This run uses the ASAP7 PDK with modified .lib files. The gates' delay, capacitance and power values were changed, so the results differ from those of the original ASAP7. The other PDK files (.lef, .gds, wire RC) are unchanged.

## src/rtl/adder.sv

```systemverilog
`timescale 1ns/1ps
// Sequential IEEE-754-style adder (IDLE -> ALIGN -> ADD -> NORM -> DONE), truncating by default.
// Optional feature macro ADDER_ROUND_NEAREST_EN keeps guard/round/sticky bits and rounds to nearest even.
module adder #(
    parameter int Mantissa_Size = 23,
    parameter int Exponent_Size = 8
) (
    input  logic                                 clk,
    input  logic                                 rst,
    input  logic                                 enable,
    input  logic                                 load,
    input  logic [Mantissa_Size+Exponent_Size:0] A,
    input  logic [Mantissa_Size+Exponent_Size:0] B,
    output logic [Mantissa_Size+Exponent_Size:0] result,
    output logic                                 done,
    output logic                                 zero_flag,
    output logic                                 overflow,
    output logic                                 underflow,
    output logic                                 NAN
);
    localparam int M   = Mantissa_Size;
    localparam int E   = Exponent_Size;
    localparam int W   = M + E + 1;
`ifdef ADDER_ROUND_NEAREST_EN
    localparam int GRS = 3;
`else
    localparam int GRS = 0;
`endif
    localparam int MW  = M + 1 + GRS;
    localparam int EW  = E + 2;
    localparam int LZW = $clog2(MW + 1);
    localparam logic [E-1:0]        EXP_ONES = '1;
    localparam logic signed [EW-1:0] EXP_MAX = EW'(EXP_ONES);
    localparam logic signed [EW-1:0] EXP_ONE = EW'(1);

    typedef enum logic [2:0] {IDLE, ALIGN, ADD, NORM, DONE} state_t;

    state_t                state;
    logic [W-1:0]          a_q, b_q;
    logic                  sx_p0, sub_p0;
    logic [E-1:0]          ex_p0;
    logic [MW-1:0]         mx_p0, my_p0;
    logic                  sx_p1;
    logic [E-1:0]          ex_p1;
    logic [MW:0]           sum_p1;
    logic                  sx_p2;
    logic signed [EW-1:0]  exp_p2;
    logic [MW-1:0]         mant_p2;

    function automatic logic [LZW-1:0] lzc(input logic [MW-1:0] v);
        lzc = LZW'(MW);
        for (int i = 0; i < MW; i++)
            if (v[i]) lzc = LZW'(MW - 1 - i);
    endfunction

`ifdef ADDER_ROUND_NEAREST_EN
    function automatic logic [M+1:0] round_mant(input logic [MW-1:0] m);
        logic [M:0] keep;
        logic       up;
        keep = m[MW-1:GRS];
        up   = m[GRS-1] & ((|m[GRS-2:0]) | keep[0]);
        return {1'b0, keep} + (M+2)'(up);
    endfunction
`else
    function automatic logic [M+1:0] round_mant(input logic [MW-1:0] m);
        return {1'b0, m};
    endfunction
`endif

    // ALIGN: larger magnitude becomes X, smaller is shifted right by the exponent gap
    logic          a_big, x_sign;
    logic [E-1:0]  x_exp, y_exp, shamt;
    logic [M-1:0]  x_frac, y_frac;
    logic [MW-1:0] mx_full, my_full, my_sh;

    always_comb begin
        a_big   = a_q[W-2:0] >= b_q[W-2:0];
        x_sign  = a_big ? a_q[W-1]   : b_q[W-1];
        x_exp   = a_big ? a_q[W-2:M] : b_q[W-2:M];
        x_frac  = a_big ? a_q[M-1:0] : b_q[M-1:0];
        y_exp   = a_big ? b_q[W-2:M] : a_q[W-2:M];
        y_frac  = a_big ? b_q[M-1:0] : a_q[M-1:0];
        shamt   = x_exp - y_exp;
        mx_full = MW'({|x_exp, x_frac}) << GRS;
        my_full = MW'({|y_exp, y_frac}) << GRS;
        my_sh   = my_full >> shamt;
`ifdef ADDER_ROUND_NEAREST_EN
        my_sh[0] = my_sh[0] | ((my_sh << shamt) != my_full);
`endif
    end

    // ADD: magnitude sum or difference, one carry bit of headroom
    logic [MW:0] sum_c;

    always_comb begin
        if (sub_p0) sum_c = {1'b0, mx_p0} - {1'b0, my_p0};
        else        sum_c = {1'b0, mx_p0} + {1'b0, my_p0};
    end

    // NORM: single-cycle barrel normalisation
    logic [LZW-1:0]       lz;
    logic [MW-1:0]        mant_c;
    logic signed [EW-1:0] exp_c;

    always_comb begin
        lz = lzc(sum_p1[MW-1:0]);
        if (sum_p1[MW]) begin
            mant_c = sum_p1[MW:1];
`ifdef ADDER_ROUND_NEAREST_EN
            mant_c[0] = mant_c[0] | sum_p1[0];
`endif
            exp_c  = $signed(EW'(ex_p1) + EW'(1));
        end else begin
            mant_c = sum_p1[MW-1:0] << lz;
            exp_c  = $signed(EW'(ex_p1) - EW'(lz));
        end
    end

    // DONE: special operands take priority over the arithmetic path
    logic                 a_nan, b_nan, a_inf, b_inf, a_zero, b_zero;
    logic [M+1:0]         rnd;
    logic signed [EW-1:0] r_exp;
    logic [M-1:0]         r_frac;
    logic [W-1:0]         fin_res;
    logic                 fin_zero, fin_ovf, fin_unf, fin_nan;

    always_comb begin
        a_nan    = (a_q[W-2:M] == EXP_ONES) && (a_q[M-1:0] != '0);
        b_nan    = (b_q[W-2:M] == EXP_ONES) && (b_q[M-1:0] != '0);
        a_inf    = (a_q[W-2:M] == EXP_ONES) && (a_q[M-1:0] == '0);
        b_inf    = (b_q[W-2:M] == EXP_ONES) && (b_q[M-1:0] == '0);
        a_zero   = a_q[W-2:M] == '0;
        b_zero   = b_q[W-2:M] == '0;
        rnd      = round_mant(mant_p2);
        r_exp    = exp_p2 + $signed(EW'(rnd[M+1]));
        r_frac   = rnd[M+1] ? rnd[M:1] : rnd[M-1:0];
        fin_res  = '0;
        fin_zero = 1'b0;
        fin_ovf  = 1'b0;
        fin_unf  = 1'b0;
        fin_nan  = 1'b0;
        if (a_nan) begin
            fin_res        = a_q;
            fin_res[M-1]   = 1'b1;
            fin_nan        = 1'b1;
        end else if (b_nan) begin
            fin_res        = b_q;
            fin_res[M-1]   = 1'b1;
            fin_nan        = 1'b1;
        end else if (a_inf && b_inf && (a_q[W-1] != b_q[W-1])) begin
            fin_res[W-2:M] = EXP_ONES;
            fin_res[M-1]   = 1'b1;
            fin_nan        = 1'b1;
        end else if (a_inf) begin
            fin_res = a_q;
        end else if (b_inf) begin
            fin_res = b_q;
        end else if (a_zero) begin
            fin_res  = b_q;
            fin_zero = b_q[W-2:0] == '0;
        end else if (b_zero) begin
            fin_res  = a_q;
            fin_zero = a_q[W-2:0] == '0;
        end else if (!mant_p2[MW-1]) begin
            fin_zero = 1'b1;
        end else if (exp_p2 < EXP_ONE) begin
            fin_zero = 1'b1;
            fin_unf  = 1'b1;
        end else if (r_exp >= EXP_MAX) begin
            fin_res  = {sx_p2, EXP_ONES, {M{1'b0}}};
            fin_ovf  = 1'b1;
        end else begin
            fin_res  = {sx_p2, r_exp[E-1:0], r_frac};
        end
    end

    always_ff @(posedge clk or posedge rst) begin
        if (rst) begin
            state     <= IDLE;
            a_q       <= '0;
            b_q       <= '0;
            sx_p0     <= 1'b0;
            sub_p0    <= 1'b0;
            ex_p0     <= '0;
            mx_p0     <= '0;
            my_p0     <= '0;
            sx_p1     <= 1'b0;
            ex_p1     <= '0;
            sum_p1    <= '0;
            sx_p2     <= 1'b0;
            exp_p2    <= '0;
            mant_p2   <= '0;
            result    <= '0;
            done      <= 1'b0;
            zero_flag <= 1'b0;
            overflow  <= 1'b0;
            underflow <= 1'b0;
            NAN       <= 1'b0;
        end else if (enable) begin
            if (load) begin
                a_q       <= A;
                b_q       <= B;
                state     <= ALIGN;
                result    <= '0;
                done      <= 1'b0;
                zero_flag <= 1'b0;
                overflow  <= 1'b0;
                underflow <= 1'b0;
                NAN       <= 1'b0;
            end else begin
                case (state)
                    ALIGN: begin
                        sx_p0  <= x_sign;
                        sub_p0 <= a_q[W-1] != b_q[W-1];
                        ex_p0  <= x_exp;
                        mx_p0  <= mx_full;
                        my_p0  <= my_sh;
                        state  <= ADD;
                    end
                    ADD: begin
                        sx_p1  <= sx_p0;
                        ex_p1  <= ex_p0;
                        sum_p1 <= sum_c;
                        state  <= NORM;
                    end
                    NORM: begin
                        sx_p2   <= sx_p1;
                        exp_p2  <= exp_c;
                        mant_p2 <= mant_c;
                        state   <= DONE;
                    end
                    DONE: begin
                        result    <= fin_res;
                        zero_flag <= fin_zero;
                        overflow  <= fin_ovf;
                        underflow <= fin_unf;
                        NAN       <= fin_nan;
                        done      <= 1'b1;
                    end
                    default: state <= IDLE;
                endcase
            end
        end
    end

endmodule

```

## config.mk

```make
export PLATFORM = asap7
export DESIGN_NAME = adder
export DESIGN_NICKNAME = d
export VERILOG_FILES = /design/src/rtl/adder.sv
export SDC_FILE = /design/constraint.sdc
export NUM_CORES = 1
export LEC_CHECK = 0
export ABC_AREA = 1
export BC_NLDM_LIB_FILES = /design/modified/asap7sc7p5t_AO_RVT_FF_nldm_211120.lib /design/modified/asap7sc7p5t_INVBUF_RVT_FF_nldm_220122.lib /design/modified/asap7sc7p5t_OA_RVT_FF_nldm_211120.lib /design/modified/asap7sc7p5t_SIMPLE_RVT_FF_nldm_211120.lib /design/modified/asap7sc7p5t_SEQ_RVT_FF_nldm_220123.lib
export BUFFER_PORTS_ARGS = -buffer_cell BUFx2_ASAP7_75t_R
export CELL_PAD_IN_SITES_DETAIL_PLACEMENT = 0
export CELL_PAD_IN_SITES_GLOBAL_PLACEMENT = 1
export CORE_MARGIN = 0.5
export CORE_UTILIZATION = 40
export CORNER = BC
export CTS_BUF_LIST = BUFx2_ASAP7_75t_R
export CTS_CLUSTER_DIAMETER = 40
export DETAILED_ROUTE_END_ITERATION = 6
export PLACE_DENSITY = 0.78
export SYNTH_ARGS = -nofsm -noshare
export SYNTH_HDL_FRONTEND = slang
export SYNTH_SLANG_ARGS = --single-unit
```

## constraint.sdc

```tcl
# times in ps, capacitances in fF
create_clock -name clk -period 870 [get_ports clk]
set_input_delay 0 -clock clk [delete_from_list [all_inputs] [get_ports clk]]
set_output_delay 0 -clock clk [all_outputs]
set_load 5 [all_outputs]
```

## asap7_excerpts/config.mk

```make
# Some lines of asap7/config.mk
# A value set with ?= is a default, which the design's own settings replace.
export DONT_USE_CELLS          = *x1p*_ASAP7* *xp*_ASAP7*
export DONT_USE_CELLS          += SDF* ICG*
export MIN_ROUTING_LAYER       ?= M2
export MIN_CLK_ROUTING_LAYER   ?= M4
export MAX_ROUTING_LAYER       ?= M7
```

## asap7_excerpts/tech.lef

```lef
# Some lines of asap7/lef/asap7_tech_1x_201209.lef
LAYER M1
  TYPE ROUTING ;
  DIRECTION VERTICAL ;
  PITCH 0.036 ;
  WIDTH 0.018 ;
END M1
LAYER M2
  TYPE ROUTING ;
  DIRECTION HORIZONTAL ;
  WIDTH 0.018 ;
  PITCH 0.045 0.036 ;
END M2
LAYER M3
  TYPE ROUTING ;
  DIRECTION VERTICAL ;
  PITCH 0.036 ;
  WIDTH 0.018 ;
END M3
LAYER M4
  TYPE ROUTING ;
  DIRECTION HORIZONTAL ;
  PITCH 0.048 ;
  WIDTH 0.024 ;
END M4
LAYER M5
  TYPE ROUTING ;
  DIRECTION VERTICAL ;
  PITCH 0.048 ;
  WIDTH 0.024 ;
END M5
LAYER M6
  TYPE ROUTING ;
  DIRECTION HORIZONTAL ;
  PITCH 0.064 ;
  WIDTH 0.032 ;
END M6
LAYER M7
  TYPE ROUTING ;
  DIRECTION VERTICAL ;
  PITCH 0.064 ;
  WIDTH 0.032 ;
  TYPE ROUTING ;
  DIRECTION VERTICAL ;
END M7
# Some lines of asap7/lef/asap7sc7p5t_28_R_1x_220121a.lef
SITE asap7sc7p5t
  CLASS CORE ;
  SIZE 0.054 BY 0.270 ;
END asap7sc7p5t
```

## asap7_excerpts/setRC.tcl

```tcl
# Some lines of asap7/setRC.tcl
# Resistance in kohm and capacitance in fF, per um of wire. Final timing uses extracted values instead.
set_layer_rc -layer M2 -resistance 4.62311E-02 -capacitance 1.84542E-01
set_layer_rc -layer M3 -resistance 3.63251E-02 -capacitance 1.53955E-01
set_layer_rc -layer M4 -resistance 2.03083E-02 -capacitance 1.89434E-01
set_layer_rc -layer M5 -resistance 1.93005E-02 -capacitance 1.71593E-01
set_layer_rc -layer M6 -resistance 1.18619E-02 -capacitance 1.76146E-01
set_layer_rc -layer M7 -resistance 1.25311E-02 -capacitance 1.47030E-01
set_wire_rc -signal -resistance 3.23151E-02 -capacitance 1.73323E-01
set_wire_rc -clock -resistance 5.13971E-02 -capacitance 1.44549E-01
```

## asap7_excerpts/modified/cells.lib

```liberty
/* modified .lib (not the original values) */
/* An excerpt, not the whole library; the values are the modified ones that the flow read. Cells:
   for some kinds of gate, the type with the most total area after synthesis of the first run. It
   also covers part of the worst setup path after synthesis of the first run. Some of that path's
   arcs have their delay table, with only the index points near the path's slews and loads. Where
   several tables fit an arc's edges, the slowest sets its delay; tables that set no delay on this
   path are left out. Further tables are examples, with their first few index points only. All files
   have the units and conditions of the first. Everything else is left out. */
/* /design/modified/asap7sc7p5t_AO_RVT_FF_nldm_211120.lib (modified) */
library (asap7sc7p5t_AO_RVT_FF_nldm_211120) {
  delay_model : table_lookup;
  capacitive_load_unit (1,ff);
  leakage_power_unit : "1pW";
  time_unit : "1ps";
  voltage_unit : "1V";
  input_threshold_pct_fall : 50;
  input_threshold_pct_rise : 50;
  nom_voltage : 0.77;
  output_threshold_pct_fall : 50;
  output_threshold_pct_rise : 50;
  slew_lower_threshold_pct_fall : 10;
  slew_lower_threshold_pct_rise : 10;
  slew_upper_threshold_pct_fall : 90;
  slew_upper_threshold_pct_rise : 90;
  lu_table_template (delay_template_7x7_x1) {
    variable_1 : input_net_transition;
    variable_2 : total_output_net_capacitance;
  }
  power_lut_template (power_template_7x7_x1) {
    variable_1 : input_transition_time;
    variable_2 : total_output_net_capacitance;
  }
  cell (AOI21x1_ASAP7_75t_R) {
    area : 0.11664;
    leakage_power () {
      value : 76.753;
    }
    pin (Y) {
      direction : output;
      function : "(!A1 * !B) + (!A2 * !B)";
      timing () {
        related_pin : "A2";
        timing_sense : negative_unate;
        timing_type : combinational;
        cell_fall (delay_template_7x7_x1) {
          index_1 ("5, 10, 20, 40, 80");
          index_2 ("1.44, 2.88, 5.76");
          values ( \
            "5.05034, 7.00364, 10.8736", \
            "5.70341, 7.67338, 11.543", \
            "6.73142, 8.91629, 12.909", \
            "8.2284, 10.7688, 15.2909", \
            "10.1075, 13.3626, 18.7658" \
          );
        }
      }
      internal_power () {
        related_pin : "B";
        when : "(!A1 * !A2)";
        rise_power (power_template_7x7_x1) {
          index_1 ("5, 10, 20");
          index_2 ("0.36, 0.72");
          values ( \
            "0.380016, 0.385611", \
            "0.373621, 0.376725", \
            "0.378587, 0.379698" \
          );
        }
      }
    }
    pin (A1) {
      direction : input;
      capacitance : 1.10341;
      rise_capacitance : 1.08872;
      fall_capacitance : 1.10341;
    }
    pin (A2) {
      direction : input;
      capacitance : 0.969895;
      rise_capacitance : 0.969068;
      fall_capacitance : 0.969895;
    }
    pin (B) {
      direction : input;
      capacitance : 1.10504;
      rise_capacitance : 1.10504;
      fall_capacitance : 1.10283;
    }
  }
}
/* /design/modified/asap7sc7p5t_INVBUF_RVT_FF_nldm_220122.lib (modified) */
library (asap7sc7p5t_INVBUF_RVT_FF_nldm_211120) {
  lu_table_template (delay_template_7x7_x1) {
    variable_1 : input_net_transition;
    variable_2 : total_output_net_capacitance;
  }
  cell (BUFx2_ASAP7_75t_R) {
    area : 0.0729;
    leakage_power () {
      value : 80.8901;
    }
    pin (Y) {
      direction : output;
      function : "A";
    }
    pin (A) {
      direction : input;
      capacitance : 0.496256;
      rise_capacitance : 0.496256;
      fall_capacitance : 0.495967;
    }
  }
  cell (BUFx6f_ASAP7_75t_R) {
    area : 0.1458;
    pin (Y) {
      direction : output;
      function : "A";
      timing () {
        related_pin : "A";
        timing_sense : positive_unate;
        timing_type : combinational;
        cell_fall (delay_template_7x7_x1) {
          index_1 ("5, 10, 20");
          index_2 ("5.76, 11.52, 23.04");
          values ( \
            "13.4259, 16.194, 21.1046", \
            "15.1339, 17.9225, 22.8231", \
            "18.2655, 21.003, 25.9008" \
          );
        }
      }
    }
    pin (A) {
      direction : input;
      capacitance : 1.14652;
      rise_capacitance : 1.14652;
      fall_capacitance : 1.14347;
    }
  }
  cell (INVx1_ASAP7_75t_R) {
    area : 0.04374;
    leakage_power () {
      value : 42.0749;
    }
    pin (Y) {
      direction : output;
      function : "!A";
      timing () {
        related_pin : "A";
        timing_sense : negative_unate;
        timing_type : combinational;
        cell_rise (delay_template_7x7_x1) {
          index_1 ("5, 10, 20");
          index_2 ("0.72, 1.44");
          values ( \
            "3.80956, 5.2581", \
            "4.89367, 6.49158", \
            "6.42789, 8.5504" \
          );
        }
      }
    }
    pin (A) {
      direction : input;
      capacitance : 0.738413;
      rise_capacitance : 0.738372;
      fall_capacitance : 0.738413;
    }
  }
}
/* /design/modified/asap7sc7p5t_OA_RVT_FF_nldm_211120.lib (modified) */
library (asap7sc7p5t_OA_RVT_FF_nldm_211120) {
  lu_table_template (delay_template_7x7_x1) {
    variable_1 : input_net_transition;
    variable_2 : total_output_net_capacitance;
  }
  power_lut_template (power_template_7x7_x1) {
    variable_1 : input_transition_time;
    variable_2 : total_output_net_capacitance;
  }
  cell (OAI21x1_ASAP7_75t_R) {
    area : 0.11664;
    leakage_power () {
      value : 84.2486;
    }
    pin (Y) {
      direction : output;
      function : "(!A1 * !A2) + (!B)";
      timing () {
        related_pin : "A2";
        timing_sense : negative_unate;
        timing_type : combinational;
        cell_rise (delay_template_7x7_x1) {
          index_1 ("5, 10, 20");
          index_2 ("0.72, 1.44");
          values ( \
            "5.25952, 6.55528", \
            "6.06989, 7.38403", \
            "7.32939, 8.83048" \
          );
        }
      }
      internal_power () {
        related_pin : "B";
        when : "(!A1 * A2)";
        rise_power (power_template_7x7_x1) {
          index_1 ("5, 10");
          index_2 ("0.72, 1.44");
          values ( \
            "0.461781, 0.47071", \
            "0.451083, 0.456471" \
          );
        }
      }
    }
    pin (A1) {
      direction : input;
      capacitance : 1.49944;
      rise_capacitance : 1.49944;
      fall_capacitance : 1.48215;
    }
    pin (A2) {
      direction : input;
      capacitance : 1.30549;
      rise_capacitance : 1.30391;
      fall_capacitance : 1.30549;
    }
    pin (B) {
      direction : input;
      capacitance : 1.66846;
      rise_capacitance : 1.66771;
      fall_capacitance : 1.66846;
    }
  }
}
/* /design/modified/asap7sc7p5t_SIMPLE_RVT_FF_nldm_211120.lib (modified) */
library (asap7sc7p5t_SIMPLE_RVT_FF_nldm_250407) {
  lu_table_template (delay_template_7x7) {
    variable_1 : input_net_transition;
    variable_2 : total_output_net_capacitance;
  }
  cell (AND2x2_ASAP7_75t_R) {
    area : 0.08748;
    cell_leakage_power : 117.892;
    leakage_power () {
      value : 117.892;
    }
    pin (Y) {
      direction : output;
      function : "(A * B)";
      timing () {
        related_pin : "A";
        timing_sense : positive_unate;
        timing_type : combinational;
        cell_rise (delay_template_7x7) {
          index_1 ("5, 10");
          index_2 ("1.44, 2.88, 5.76");
          values ( \
            "16.5656, 19.4021, 24.2951", \
            "17.6713, 20.5051, 25.3917" \
          );
        }
      }
    }
    pin (A) {
      direction : input;
      capacitance : 0.656011;
      rise_capacitance : 0.656011;
      fall_capacitance : 0.642914;
    }
    pin (B) {
      direction : input;
      capacitance : 0.669333;
      rise_capacitance : 0.668321;
      fall_capacitance : 0.669333;
    }
  }
  cell (MAJx2_ASAP7_75t_R) {
    area : 0.13122;
    cell_leakage_power : 169.45;
    leakage_power () {
      value : 169.45;
    }
    pin (Y) {
      direction : output;
      function : "(A * B) + (A * C) + (B * C)";
      timing () {
        related_pin : "A";
        timing_sense : positive_unate;
        timing_type : combinational;
        cell_rise (delay_template_7x7) {
          index_1 ("5, 10");
          index_2 ("1.44, 2.88");
          values ( \
            "15.0712, 17.4029", \
            "16.3811, 18.7092" \
          );
        }
      }
    }
    pin (A) {
      direction : input;
      capacitance : 0.547874;
      rise_capacitance : 0.547874;
      fall_capacitance : 0.54762;
    }
    pin (B) {
      direction : input;
      capacitance : 1.03808;
      rise_capacitance : 1.02891;
      fall_capacitance : 1.03808;
    }
    pin (C) {
      direction : input;
      capacitance : 0.89396;
      rise_capacitance : 0.891843;
      fall_capacitance : 0.89396;
    }
  }
  cell (NAND2x1_ASAP7_75t_R) {
    area : 0.08748;
    cell_leakage_power : 83.246;
    leakage_power () {
      value : 83.246;
    }
    pin (Y) {
      direction : output;
      function : "(!A) + (!B)";
    }
    pin (A) {
      direction : input;
      capacitance : 0.895553;
      rise_capacitance : 0.895553;
      fall_capacitance : 0.867607;
    }
    pin (B) {
      direction : input;
      capacitance : 0.896856;
      rise_capacitance : 0.89552;
      fall_capacitance : 0.896856;
    }
  }
  cell (NAND2x2_ASAP7_75t_R) {
    area : 0.1458;
    pin (Y) {
      direction : output;
      function : "(!A) + (!B)";
      timing () {
        related_pin : "B";
        timing_sense : negative_unate;
        timing_type : combinational;
        cell_fall (delay_template_7x7) {
          index_1 ("10, 20");
          index_2 ("1.44, 2.88, 5.76");
          values ( \
            "7.22394, 9.33403, 12.795", \
            "8.73681, 11.5229, 15.9419" \
          );
        }
      }
    }
    pin (A) {
      direction : input;
      capacitance : 1.74224;
      rise_capacitance : 1.74224;
      fall_capacitance : 1.69004;
    }
    pin (B) {
      direction : input;
      capacitance : 1.84406;
      rise_capacitance : 1.8409;
      fall_capacitance : 1.84406;
    }
  }
  cell (NOR2x1_ASAP7_75t_R) {
    area : 0.08748;
    cell_leakage_power : 36.2396;
    leakage_power () {
      value : 36.2396;
    }
    pin (Y) {
      direction : output;
      function : "(!A * !B)";
      timing () {
        related_pin : "A";
        timing_sense : negative_unate;
        timing_type : combinational;
        cell_rise (delay_template_7x7) {
          index_1 ("5, 10, 20");
          index_2 ("0.72, 1.44");
          values ( \
            "7.13901, 9.12662", \
            "8.42133, 10.4724", \
            "10.0734, 12.5188" \
          );
        }
      }
    }
    pin (A) {
      direction : input;
      capacitance : 1.32912;
      rise_capacitance : 1.28436;
      fall_capacitance : 1.32912;
    }
    pin (B) {
      direction : input;
      capacitance : 1.34711;
      rise_capacitance : 1.34711;
      fall_capacitance : 1.34472;
    }
  }
  cell (OR4x1_ASAP7_75t_R) {
    area : 0.10206;
    cell_leakage_power : 90.1429;
    leakage_power () {
      value : 90.1429;
    }
    pin (Y) {
      direction : output;
      function : "(A) + (B) + (C) + (D)";
      timing () {
        related_pin : "A";
        timing_sense : positive_unate;
        timing_type : combinational;
        cell_rise (delay_template_7x7) {
          index_1 ("5, 10");
          index_2 ("0.72, 1.44");
          values ( \
            "9.56564, 11.5407", \
            "10.9324, 12.9098" \
          );
        }
      }
    }
    pin (A) {
      direction : input;
      capacitance : 0.663499;
      rise_capacitance : 0.663499;
      fall_capacitance : 0.661934;
    }
    pin (B) {
      direction : input;
      capacitance : 0.619781;
      rise_capacitance : 0.608165;
      fall_capacitance : 0.619781;
    }
    pin (C) {
      direction : input;
      capacitance : 0.618457;
      rise_capacitance : 0.605663;
      fall_capacitance : 0.618457;
    }
    pin (D) {
      direction : input;
      capacitance : 0.636747;
      rise_capacitance : 0.622837;
      fall_capacitance : 0.636747;
    }
  }
  cell (TIEHIx1_ASAP7_75t_R) {
    area : 0.04374;
    cell_leakage_power : 0.56215;
    leakage_power () {
      value : 0.56215;
    }
    pin (H) {
      direction : output;
      function : "1";
    }
  }
  cell (XOR2x1_ASAP7_75t_R) {
    area : 0.17496;
    pin (Y) {
      direction : output;
      function : "(A * !B) + (!A * B)";
      timing () {
        related_pin : "B";
        timing_sense : positive_unate;
        timing_type : combinational;
        when : "!A";
        cell_fall (delay_template_7x7) {
          index_1 ("10, 20");
          index_2 ("0.72, 1.44");
          values ( \
            "12.9017, 13.9708", \
            "15.1903, 16.2451" \
          );
        }
      }
    }
    pin (A) {
      direction : input;
      capacitance : 1.54741;
      rise_capacitance : 1.54741;
      fall_capacitance : 1.53581;
    }
    pin (B) {
      direction : input;
      capacitance : 1.5442;
      rise_capacitance : 1.5442;
      fall_capacitance : 1.48832;
    }
  }
  cell (XOR2x2_ASAP7_75t_R) {
    area : 0.16038;
    cell_leakage_power : 148.257;
    leakage_power () {
      value : 148.257;
    }
    pin (Y) {
      direction : output;
      function : "(A * !B) + (!A * B)";
    }
    pin (A) {
      direction : input;
      capacitance : 0.906202;
      rise_capacitance : 0.836034;
      fall_capacitance : 0.906202;
    }
    pin (B) {
      direction : input;
      capacitance : 0.984383;
      rise_capacitance : 0.984383;
      fall_capacitance : 0.978432;
    }
  }
}
/* /design/modified/asap7sc7p5t_SEQ_RVT_FF_nldm_220123.lib (modified) */
library (asap7sc7p5t_SEQ_RVT_FF_nldm_220123) {
  lu_table_template (delay_template_7x7) {
    variable_1 : input_net_transition;
    variable_2 : total_output_net_capacitance;
  }
  power_lut_template (passive_power_template_7x1) {
    variable_1 : input_transition_time;
  }
  cell (DFFASRHQNx1_ASAP7_75t_R) {
    area : 0.37908;
    leakage_power () {
      value : 240.245;
    }
    pin (QN) {
      direction : output;
      function : "IQN";
      timing () {
        related_pin : "CLK";
        timing_sense : non_unate;
        timing_type : rising_edge;
        cell_fall (delay_template_7x7) {
          index_1 ("5, 10");
          index_2 ("0.72, 1.44");
          values ( \
            "23.7396, 26.2865", \
            "24.7355, 27.2856" \
          );
        }
      }
    }
    pin (CLK) {
      direction : input;
      capacitance : 0.483026;
      rise_capacitance : 0.483026;
      fall_capacitance : 0.48284;
      internal_power () {
        when : "(!D * !RESETN * !SETN * !QN)";
        rise_power (passive_power_template_7x1) {
          index_1 ("5, 10");
          values ( \
            "0.578685, 0.570312" \
          );
        }
      }
    }
    pin (D) {
      direction : input;
      capacitance : 0.598492;
      rise_capacitance : 0.598492;
      fall_capacitance : 0.595691;
    }
    pin (RESETN) {
      direction : input;
      capacitance : 0.770793;
      rise_capacitance : 0.770793;
      fall_capacitance : 0.768291;
    }
    pin (SETN) {
      direction : input;
      capacitance : 1.11788;
      rise_capacitance : 1.11563;
      fall_capacitance : 1.11788;
    }
    ff (IQN,IQNN) {
      clear : "!SETN";
      clocked_on : "CLK";
      next_state : "!D";
      preset : "!RESETN";
    }
  }
}
```

(results with the modified .lib)
# ---- Use of the excerpt's cells after synthesis of the first run
# lib_cell n total_area_um2
set synth_cell_usage {}
lappend synth_cell_usage {DFFASRHQNx1 231 87.567}
lappend synth_cell_usage {AOI21x1 272 31.726}
lappend synth_cell_usage {OAI21x1 221 25.777}
lappend synth_cell_usage {NOR2x1 271 23.707}
lappend synth_cell_usage {NAND2x1 230 20.120}
lappend synth_cell_usage {INVx1 409 17.890}
lappend synth_cell_usage {BUFx2 154 11.227}
lappend synth_cell_usage {XOR2x2 65 10.425}
lappend synth_cell_usage {AND2x2 28 2.449}
lappend synth_cell_usage {OR4x1 10 1.021}
lappend synth_cell_usage {BUFx6f 6 0.875}
lappend synth_cell_usage {MAJx2 6 0.787}
lappend synth_cell_usage {NAND2x2 2 0.292}
lappend synth_cell_usage {XOR2x1 1 0.175}
lappend synth_cell_usage {TIEHIx1 1 0.044}
lappend synth_cell_usage {{other types (32)} 682 75.379}
lappend synth_cell_usage {{all cells} 2589 309.460}

# ---- Worst setup path after synthesis of the first run, arc by arc
# OpenSTA, ideal clock, no wires.
dict set report synth_path_start {
  path_type {reg2reg}
  launch_clk_at_ps 0.0
}
# lib_cell pins edges input_slew_ps load_fF cell_delay_ps out_arrival_ps
set synth_arcs {}
lappend synth_arcs {DFFASRHQNx1 {CLK to QN} {rise to fall} 0.0 1.14 24.2 24.2}
lappend synth_arcs {BUFx6f {A to Y} {fall to fall} 11.1 8.42 16.8 41.0}
lappend synth_arcs {XOR2x1 {B to Y} {fall to fall} 10.7 1.14 13.7 54.7}
lappend synth_arcs {BUFx6f {A to Y} {fall to fall} 8.4 8.81 16.1 70.8}
lappend synth_arcs {AOI21x1 {B to Y} {fall to rise} 11.0 1.84 8.2 79.0}
lappend synth_arcs {NAND2x2 {B to Y} {rise to fall} 11.5 2.08 8.4 87.5}
lappend synth_arcs {INVx1 {A to Y} {fall to rise} 10.8 0.90 5.4 92.9}
lappend synth_arcs {NAND2x1 {B to Y} {rise to fall} 6.4 1.48 8.1 101.0}
lappend synth_arcs {OAI21x1 {A1 to Y} {fall to rise} 11.4 5.99 15.9 116.9}
lappend synth_arcs {AOI21x1 {B to Y} {rise to fall} 27.6 1.14 7.0 123.9}
lappend synth_arcs {BUFx6f {A to Y} {fall to fall} 8.8 11.69 17.6 141.5}
lappend synth_arcs {NAND2x2 {B to Y} {fall to rise} 13.5 1.86 10.7 152.2}
lappend synth_arcs {{[2 not listed]} n/a n/a n/a n/a n/a n/a}
lappend synth_arcs {AOI21x1 {A2 to Y} {rise to fall} 34.0 2.22 9.1 190.0}
lappend synth_arcs {INVx1 {A to Y} {fall to rise} 12.2 1.09 6.1 196.1}
lappend synth_arcs {AOI21x1 {A1 to Y} {rise to fall} 7.4 3.71 8.8 204.9}
lappend synth_arcs {AOI21x1 {B to Y} {fall to rise} 14.0 3.61 12.0 216.8}
lappend synth_arcs {BUFx6f {A to Y} {rise to rise} 18.0 10.96 19.3 236.1}
lappend synth_arcs {BUFx12f {A to Y} {rise to rise} 14.7 9.69 15.9 252.0}
lappend synth_arcs {AOI21x1 {A2 to Y} {rise to fall} 9.6 2.96 7.7 259.8}
lappend synth_arcs {OAI21x1 {A1 to Y} {fall to rise} 14.1 1.52 8.6 268.4}
lappend synth_arcs {AOI21x1 {A2 to Y} {rise to fall} 11.2 2.96 7.9 276.3}
lappend synth_arcs {OAI21x1 {A1 to Y} {fall to rise} 13.4 1.09 7.6 283.9}
lappend synth_arcs {AOI21x1 {A1 to Y} {rise to fall} 9.5 1.31 5.9 289.8}
lappend synth_arcs {OAI21x1 {A2 to Y} {fall to rise} 9.1 0.60 5.7 295.5}
dict set report synth_path_end {
  arrival_ps 295.5
  t_required_ps 860.4
  slack_ps 564.9
}

(results with the modified .lib)
==> results of run 1 <==
Yosys cell counts (3+ instances only):
cell	number	area (um2)
INVx2	6	0.350
XNOR2x2	16	2.57
AND2x2	28	2.45
OAI21x1	221	25.8
AOI22x1	46	6.71
BUFx2	154	11.2
AO32x1	10	1.17
AND5x1	12	1.40
AOI21x1	272	31.7
OR2x2	9	0.787
BUFx6f	6	0.875
AO211x2	3	0.700
FAx1	3	0.612
DFFASRHQNx1	231	87.6
OA211x2	9	1.05
AOI221x1	6	1.22
NAND3x1	4	0.642
NOR3x1	4	0.642
INVx1	409	17.9
BUFx3	26	2.27
OR4x1	10	1.02
NOR2x1	271	23.7
BUFx4f	7	0.816
XOR2x2	65	10.4
AO21x1	295	25.8
AO22x1	5	0.656
AND4x1	14	1.43
AND3x1	26	2.27
AOI211x1	52	9.10
MAJx2	6	0.787
AO31x2	5	1.17
OA21x2	89	9.08
OAI22x1	15	2.19
OA22x2	3	0.437
OR5x1	5	0.583
NAND2x1	230	20.1
worst min-delay path by stage:
stage | start | endpoint | slack (ps) | cells after the start
global placement | B[29] | b_q[29]$_DFFE_PP0P_ | 13 | 2
finish | B[9] | b_q[9]$_DFFE_PP0P_ | 10 | 8
detailed placement | B[30] | b_q[30]$_DFFE_PP0P_ | 13 | 2
global route | B[9] | b_q[9]$_DFFE_PP0P_ | 0.6 | 8
CTS | B[10] | b_q[10]$_DFFE_PP0P_ | 0.2 | 8
floorplan | B[23] | b_q[23]$_DFFE_PP0P_ | 2 | 1
layout make-up:
| class | instances | area share (%) |
|---|---|---|
| clock buffers | 66 | 1.34 |
| clock inverters | 17 | 0.240 |
| inverters | 418 | 5.16 |
| multi-input cells | 1741 | 52.2 |
| flip-flops and latches | 231 | 24.4 |
| well taps | 256 | 2.08 |
| tie cells | 231 | 2.82 |
| repair buffers | 569 | 11.8 |
registers in the layout, summed over array words and instances, names as in the netlist, 3 cells and up:
signal / count
my_p0: 24
result: 32
mx_p0: 24
ex_p1: 8
mant_p2: 24
a_q: 32
sum_p1: 25
state: 3
ex_p0: 8
exp_p2: 10
b_q: 32
critical path, stage by stage, from the launching register on:
cell and delay [ps]:
DFFASRHQNx1 45, XOR2x1 15, BUFx3 47, AOI21x1 14
NAND2x2 14, NOR2x1 9, NAND2x1 16, INVx1 11
AOI21x1 10, BUFx3 53, INVx4 50, OAI21x1 23
OAI21x1 8, AOI21x1 8, AOI211x1 8, OAI21x1 76
AOI211x1 24, NAND2x1 30, NOR2x1 22, OAI21x1 10
OAI22x1 7
per-layer routing:
| layer | wire [um] | vias up | global-route usage, % |
|---|---|---|---|
| M1 | - | 9588 | - |
| M2 | 3200 | 14600 | 30.2 |
| M3 | 4570 | 1990 | 27.5 |
| M4 | 1120 | 246 | 3.93 |
| M5 | 290 | 0 | 2.96 |
| M6 | 0 | 0 | 0 |
| M7 | 0 | - | 0 |
stage by stage:
stage | util (%) | instances | cell area (um2)
2_1_floorplan | - | 2819 | 320
3_3_place_gp | 41.8 | 2991 | 320
3_5_place_dp | 41.9 | 2993 | 320
4_1_cts | 46.9 | 3525 | 359
5_1_grt | 47.0 | 3529 | 359
6_report | 47.0 | 3529 | 359
what timing repair did:
action | 4_1_cts | 5_1_grt
hold buffers | 449 | 4
endpoints found under the hold margin | 138 | 4
setup endpoints to repair | 0 | 0
power groups by stage:
stage          combinational (W)  sequential, W  clock (W)
2_1_floorplan            0.00244       0.000982          0
3_3_place_gp             0.00257        0.00108          0
3_5_place_dp             0.00260        0.00108          0
4_1_cts                  0.00266        0.00106   0.000267
5_1_grt                  0.00279        0.00107   0.000286
6_report                 0.00269        0.00107   0.000268
cells in the final DEF (no fill, tap or decap), types with 6 or more instances in the layout:
cell | Yosys | final
BUFx3 | 26 | 8
DFFASRHQNx1 | 231 | 231
AOI21x1 | 272 | 272
AO32x1 | 10 | 10
NOR2x1 | 271 | 271
MAJx2 | 6 | 6
AOI22x1 | 46 | 46
AND4x1 | 14 | 14
INVx1 | 409 | 419
OA21x2 | 89 | 89
XNOR2x2 | 16 | 16
OR4x1 | 10 | 10
BUFx2 | 154 | 623
AND5x1 | 12 | 12
AO21x1 | 295 | 295
OA211x2 | 9 | 9
OR2x2 | 9 | 9
AND2x2 | 28 | 28
AND3x1 | 26 | 25
AOI221x1 | 6 | 6
OAI21x1 | 221 | 221
NAND2x1 | 230 | 230
OAI22x1 | 15 | 15
TIEHIx1 | 1 | 231
AOI211x1 | 52 | 52
INVx2 | 6 | 10
XOR2x2 | 65 | 65
logic make-up (layout without fill, tap and decap cells):
group,count (synthesis),in the layout,share of synthesized area [%]
AND/OR/NAND/NOR,618,618,18.0
AO/OA/AOI/OAI,1032,1032,37.8
other,1,231,0.0141
XOR/XNOR,82,82,4.25
adder cells (fa/ha/maj),9,9,0.452
buffers and inverters,616,1070,11.2
flip-flops,231,231,28.3
==> flow_summary.ini, run 1 <==
[outcome]
status = finished clean

[critical_path]
r2r_cells = 20
r2r_start = a_q[23]$_DFFE_PP0P_
rr_endpoint = my_p0[15]$_DFFE_PP0P_
crit_start = a_q[23]$_DFFE_PP0P_
cp-endpoint = my_p0[15]$_DFFE_PP0P_
critPathKind = flip-flop to flip-flop
crit_required_ps = 937
cp-start-kind = flip-flop
r2r_slack_ps = 301
path_max_fanout = 69
arrival_ps = 637
end_kind = flip-flop

[clock_tree]
clk_latency_ps = 79
cts_resized = 0
cts-root-buf = BUFx2
clk_pin_slew_ps = 20
clockBufferDepth = 3
cts_tree = built
numClockSinks = 231
htree_levels = 2
post-cts-setup-buffer-count = 0
cts_made_buffers = 48

[logic_synthesis]
syn_area_per_cell_um2 = 0.120
synth-seq-cells = 231
syn_inst = 2589
yosysUniqueCellTypes = 47
synth_ff_type = DFFASRHQNx1
synthArstFlopShare_pct = 100
ys_warn_count = 1
syn_area_um2 = 309
yosysSeqAreaShare_pct = 28.3

[drt]
first_pass_iters = 4
wl_um = 9190
ant_nets = 0
drt_iter0_drc = 654
drt-wirelength-per-cell_um = 2.60
drc = 0
routed_via_density = 7.50
vias = 26500

[power]
finalPower_w = 0.00402
pwr-share-seq_pct = 26.6
p_leak_nw = 184
power_switching_w = 0.00181
swShare_pct = 45.0
comb_power_share_pct = 66.8
p_int_w = 0.00221
peakVddDrop_v = 0.00349
power.density_nw_per_um2 = 11200
clkPwrFrac_pct = 6.7

[floorplanning]
start_util_pct = 40.5
dieWidth_um = 28.8
boundaryPins = 105
die_y_um = 28.8
core_um2 = 764
rows = 102
die_area_um2 = 830

[timing]
rsz0062_at_grt = no
min_period_ps = 569
setup_viol = 0
fin_tns_setup_ps = 0
finalHoldViolCount = 0
timing.final.crit_share_pct = 65.5
worst_slack_ps = 301
tightest_slew_ps = 266
finalClockSkew_ps = 10.5
whs_ps = 9.92
slew_viol_final = 0
fmax_mhz = 1760
maxSlewHeadroom_pct = 16.8

[global_route]
grt_max_degree = 122
overflow = 0
grt_pass1_vias = 23800
grt_pass1_wl_um = 13700
track_usage_pct = 13.3

[layout]
area_growth_pct = 16.0
drive_above_1_share_pct = 27.2
nets = 3311
antennaDiodeCount = 0
fillers = 3785
register_area_um2 = 87.6
multiInputGateArea_um2 = 187

[placement]
detailed_place_hpwl_um = 6500
gp_congestion = 0.635
portBuffers = 104
dpl_worst_slack_ps = 333

[min_path]
hp-class = input port to flip-flop

[job]
drv_cap = 0
Note: power is estimated with default switching activity, not from simulation.
==> inputs of run 2 (changes only) <==
--- a/config.mk
+++ b/config.mk
@@ -16,7 +16,7 @@
 export CTS_BUF_LIST = BUFx2_ASAP7_75t_R
 export CTS_CLUSTER_DIAMETER = 40
 export DETAILED_ROUTE_END_ITERATION = 6
-export PLACE_DENSITY = 0.78
+export PLACE_DENSITY = 0.8
 export SYNTH_ARGS = -nofsm -noshare
 export SYNTH_HDL_FRONTEND = slang
 export SYNTH_SLANG_ARGS = --single-unit
==> constraint.sdc (replaced) <==
# times in ps, capacitances in fF
create_clock -name clk -period 510 [get_ports clk]
set_input_delay 0 -clock clk [delete_from_list [all_inputs] [get_ports clk]]
set_output_delay 0 -clock clk [all_outputs]
set_load 5 [all_outputs]
(results with the modified .lib)
==> flow_summary.ini, run 2 (synthesized netlist as in run 1, its figures left out) <==
[placement]
gp_congestion = 0.638
portBuffers = 104
detailed_place_hpwl_um = 6660
place_inst = 3002

[global_route]
track_usage_pct = 13.2
grt_pass1_vias = 23400
grt_pass1_wl_um = 13600
grt_max_degree = 115
overflow = 0

[layout]
nets = 3280
multiInputGateArea_um2 = 187
area_growth_pct = 15.4
final_util_pct = 46.7
final_cell_mix = BUFx2, INVx1, AO21x1, AOI21x1, NOR2x1
mostFrequentLayoutCell = BUFx2
instances_no_fill = 3495
register_area_um2 = 87.6
fillers = 3732
drive_above_1_share_pct = 26.5
reg.largest.list = a_q (32), b_q (32), result (32)
antennaDiodeCount = 0

[clock_tree]
clockBufferDepth = 3
cts_made_buffers = 47
numClockSinks = 231
htree_levels = 2
cts-root-buf = BUFx2
cts_resized = 0
cts_tree = built
clk_latency_ps = 77
clk_pin_slew_ps = 18

[floorplanning]
die_area_um2 = 830
boundaryPins = 105
dieWidth_um = 28.8
rows = 102
start_util_pct = 40.5
die_y_um = 28.8
core_um2 = 764

[power]
finalPower_w = 0.00683
p_leak_nw = 184
p_int_w = 0.00375
pwr-share-seq_pct = 26.7
clkPwrFrac_pct = 6.5
peakVddDrop_v = 0.00634
power.density_nw_per_um2 = 19100
swShare_pct = 45.1
comb_power_share_pct = 66.8
power_switching_w = 0.00309

[timing]
slew_viol_final = 48
fin_tns_setup_ps = 0
timing.final.crit_share_pct = 90.2
tightest_slew_ps = 373
whs_ps = 7.15
finalClockSkew_ps = 9.38
rsz0062_at_grt = no
finalHoldViolCount = 0
min_period_ps = 460
fmax_mhz = 2170
setup_viol = 0
maxSlewHeadroom_pct = -16.5

[critical_path]
crit_required_ps = 577
cp-start-kind = flip-flop
path_max_fanout = 69
critPathKind = flip-flop to flip-flop
end_kind = flip-flop
arrival_ps = 527

[drt]
first_pass_iters = 4
drt-wirelength-per-cell_um = 2.62
vias = 26400
routed_via_density = 7.55
drt_iter0_drc = 624
wl_um = 9150
ant_nets = 0
drc = 0

[outcome]
violations = capacitance limit, slew limit
status = finished, violations left

[job]
drv_cap = 1

[min_path]
hp-class = input port to flip-flop
[run 2: worst paths after layout]
check	startpoint	slack, ps	cells past startpoint	end
min in group asynchronous	rst	10	7	result[3]$_DFFE_PP0P_
hold / removal	B[17]	7	8	b_q[17]$_DFFE_PP0P_
setup reg to reg	b_q[25]$_DFFE_PP0P_	50	18	my_p0[15]$_DFFE_PP0P_
hold reg to reg	mant_p2[2]$_DFFE_PP0P_	25	1	mant_p2[2]$_DFFE_PP0P_
max in group asynchronous	rst	331	9	ex_p0[0]$_DFFE_PP0P_
setup / recovery	b_q[25]$_DFFE_PP0P_	50	18	my_p0[15]$_DFFE_PP0P_
[run 2: power groups by stage]
| stage | Sequential (W) | Clock [W] | Combinational [W] |
|---|---|---|---|
| 2_1_floorplan | 0.00168 | 0 | 0.00417 |
| 3_3_place_gp | 0.00184 | 0 | 0.00438 |
| 3_5_place_dp | 0.00185 | 0 | 0.00443 |
| 4_1_cts | 0.00182 | 0.000444 | 0.00452 |
| 5_1_grt | 0.00184 | 0.000472 | 0.00474 |
| 6_report | 0.00182 | 0.000445 | 0.00457 |
[run 2: layout make-up]
type,instances,area share [%]
timing repair buffer,539,11.4
inverter,418,5.19
sequential,231,24.5
clock buffer,67,1.37
multi-input combinational,1741,52.5
tap,256,2.09
clock inverter,12,0.151
tie,231,2.83
[run 2: per-layer routing]
metal,up-vias,GRT usage [%],routed length (um)
M1,9523,-,-
M7,-,0,0
M2,14600,30.7,3200
M5,2,2.69,240
M4,190,4.00,1200
M3,2049,26.9,4510
M6,0,0,0
[run 2: critical path, stage by stage (launching register included)]
cell	delay (ps)
DFFASRHQNx1	44
NAND2x1	25
AOI21x1	14
NAND2x2	15
NOR2x1	10
NAND2x1	17
INVx1	11
AOI21x1	41
INVx4	40
OAI21x1	22
OAI21x1	8
AOI21x1	8
AOI211x1	8
OAI21x1	78
AOI211x1	26
NAND2x1	31
NOR2x1	21
OAI21x1	11
OAI22x1	7
[run 2: per-stage QoR]
stage	area, um2	setup WS [ps]
2_1_floorplan	320	189
3_3_place_gp	321	62.8
3_5_place_dp	321	51.2
4_1_cts	356	45.5
5_1_grt	357	31.9
6_report	357	50.1
[run 2: repair_timing]
| item | CTS | global route |
|---|---|---|
| endpoints found under the hold margin | 242 | 5 |
| setup buffers | 0 | 0 |
| hold buffers | 408 | 5 |
==> inputs of run 3 (changes only) <==
--- a/config.mk
+++ b/config.mk
@@ -17,6 +17,8 @@
 export CTS_CLUSTER_DIAMETER = 40
 export DETAILED_ROUTE_END_ITERATION = 6
 export PLACE_DENSITY = 0.8
+export RECOVER_POWER = 100
+export SETUP_SLACK_MARGIN = 10.0
 export SYNTH_ARGS = -nofsm -noshare
 export SYNTH_HDL_FRONTEND = slang
 export SYNTH_SLANG_ARGS = --single-unit
(results with the modified .lib)
==> flow_summary.ini, run 3 (synthesized netlist as in run 1, its figures left out) <==
[outcome]
status = finished, violations left
violations = capacitance limit, slew limit

[drt]
drc = 0
wl_um = 9170
drt_iter0_drc = 598
ant_nets = 0
drt-wirelength-per-cell_um = 2.62
routed_via_density = 7.58
first_pass_iters = 4
vias = 26500

[power]
p_leak_nw = 182
power.density_nw_per_um2 = 19200
comb_power_share_pct = 66.7
peakVddDrop_v = 0.00636
p_int_w = 0.00373
pwr-share-seq_pct = 26.8
swShare_pct = 45.2
clkPwrFrac_pct = 6.5
power_switching_w = 0.00308

[min_path]
hold_end = a_q[15]$_DFFE_PP0P_
hold_depth = 8
hold_start = A[15]
hp-class = input port to flip-flop

[layout]
reg.largest.list = a_q (32), b_q (32), result (32)
final_cell_mix = BUFx2, INVx1, AO21x1, AOI21x1, NOR2x1
final_area_um2 = 356
area_growth_pct = 15.0
drive_above_1_share_pct = 26.4
antennaDiodeCount = 0
nets = 3280
multiInputGateArea_um2 = 187
register_area_um2 = 87.6
fillers = 3742
mostFrequentLayoutCell = BUFx2
final_util_pct = 46.5

[timing]
timing.final.crit_share_pct = 91.9
maxSlewHeadroom_pct = -75.8
rsz0062_at_grt = no
finalClockSkew_ps = 9.50
finalHoldViolCount = 0
fmax_mhz = 2130
min_period_ps = 468
fin_tns_setup_ps = 0
tightest_slew_ps = 563
slew_viol_final = 115
setup_viol = 0

[clock_tree]
htree_levels = 2
cts-root-buf = BUFx2
cts_made_buffers = 47
numClockSinks = 231
clk_latency_ps = 77
clockBufferDepth = 3
cts_tree = built
clk_pin_slew_ps = 20

[floorplanning]
rows = 102
die_area_um2 = 830
boundaryPins = 105
start_util_pct = 40.5
dieWidth_um = 28.8
core_um2 = 764
die_y_um = 28.8

[critical_path]
end_kind = flip-flop
rr_endpoint = my_p0[14]$_DFFE_PP0P_
r2r_slack_ps = 42
critPathKind = flip-flop to flip-flop
crit_required_ps = 577
path_max_fanout = 69
arrival_ps = 535
r2r_start = b_q[25]$_DFFE_PP0P_
cp-start-kind = flip-flop
r2r_cells = 22

[global_route]
m4_usage_pct = 4.00
busiest_layer = M2
gr-usage-m2_pct = 30.7
gr-usage-m3_pct = 26.9
grt_max_degree = 115
grt_pass1_wl_um = 13600
grt_pass1_vias = 23400
track_usage_pct = 13.2
overflow = 0

[placement]
gp_congestion = 0.638
dpl_cell_area_um2 = 321
detailed_place_hpwl_um = 6660
portBuffers = 104

[job]
drv_cap = 2
==> run 3: changes by cell type in the layout (fill, tap and decap cells not counted) <==
cell     before  now
BUFx2       584  598
NAND2x2       2    1
BUFx3        14    7
BUFx16f       3    0
INVx2         8    7
BUFx6f        5    1
NAND2x1     230  231
INVx1       418  419
==> run 3: stage by stage <==
step | setup slack, ps | instances | hold slack [ps] | power, W
detailed placement | 51.2 | 3002 | 13.3 | 0.00627
CTS | 45.5 | 3489 | 0.162 | 0.00678
floorplan | 189 | 2819 | 1.95 | 0.00584
global route | 24.9 | 3495 | 0.0732 | 0.00703
finish | 41.5 | 3495 | 7.00 | 0.00681
global placement | 62.8 | 3000 | 13.3 | 0.00622
==> run 3: repair_timing <==
action / 4_1_cts / 5_1_grt
resized for setup: 0 / 0
endpoints found under the hold margin: 242 / 5
hold buffers: 408 / 5
setup buffers: 0 / 0
==> run 3: critical path, cell delays in order (launching register included) <==
cell and delay [ps]:
DFFASRHQNx1 44, NAND2x1 25, AOI21x1 13, NAND2x1 18, NOR2x1 11, NAND2x1 17
INVx1 11, AOI21x1 41, INVx4 40, OAI21x1 22, OAI21x1 19, AOI21x1 12
INVx1 6, AOI21x1 13, AOI21x1 8, BUFx2 40, NAND2x1 30, AOI21x1 9
NAND2x1 25, NOR2x1 14, OA21x2 14, AOI21x1 6, INVx1 4
==> run 3: layer usage <==
metal	wire length [um]	part of all wire, %
M2	3210	35
M3	4510	49
M4	1200	13
M5	245	2.7
M6	0	0
M7	0	0
==> run 3: cell type report <==
type	instances	area share [%]
clock buffer	67	1.37
clock inverter	12	0.152
inverter	418	5.20
multi-input combinational	1741	52.6
sequential	231	24.6
tap	256	2.10
tie	231	2.84
timing repair buffer	539	11.1
==> run 3: power by group through the flow <==
stage | combinational, W | clock [W] | sequential [W]
after floorplan | 0.00417 | 0 | 0.00168
after global placement | 0.00438 | 0 | 0.00184
after detailed placement | 0.00443 | 0 | 0.00185
after CTS | 0.00452 | 0.000444 | 0.00182
after global routing | 0.00472 | 0.000472 | 0.00184
final | 0.00454 | 0.000445 | 0.00183
==> run 3: how the worst max path moves through the flow <==
stage	start	to	slack [ps]	cells past startpoint
after global routing	b_q[25]$_DFFE_PP0P_	my_p0[14]$_DFFE_PP0P_	25	22
after global placement	a_q[27]$_DFFE_PP0P_	my_p0[15]$_DFFE_PP0P_	63	18
after detailed placement	a_q[27]$_DFFE_PP0P_	my_p0[15]$_DFFE_PP0P_	51	18
final	b_q[25]$_DFFE_PP0P_	my_p0[14]$_DFFE_PP0P_	42	22
after CTS	b_q[25]$_DFFE_PP0P_	my_p0[15]$_DFFE_PP0P_	46	18
after floorplan	rst	NAN$_DFFE_PP0P_	189	1
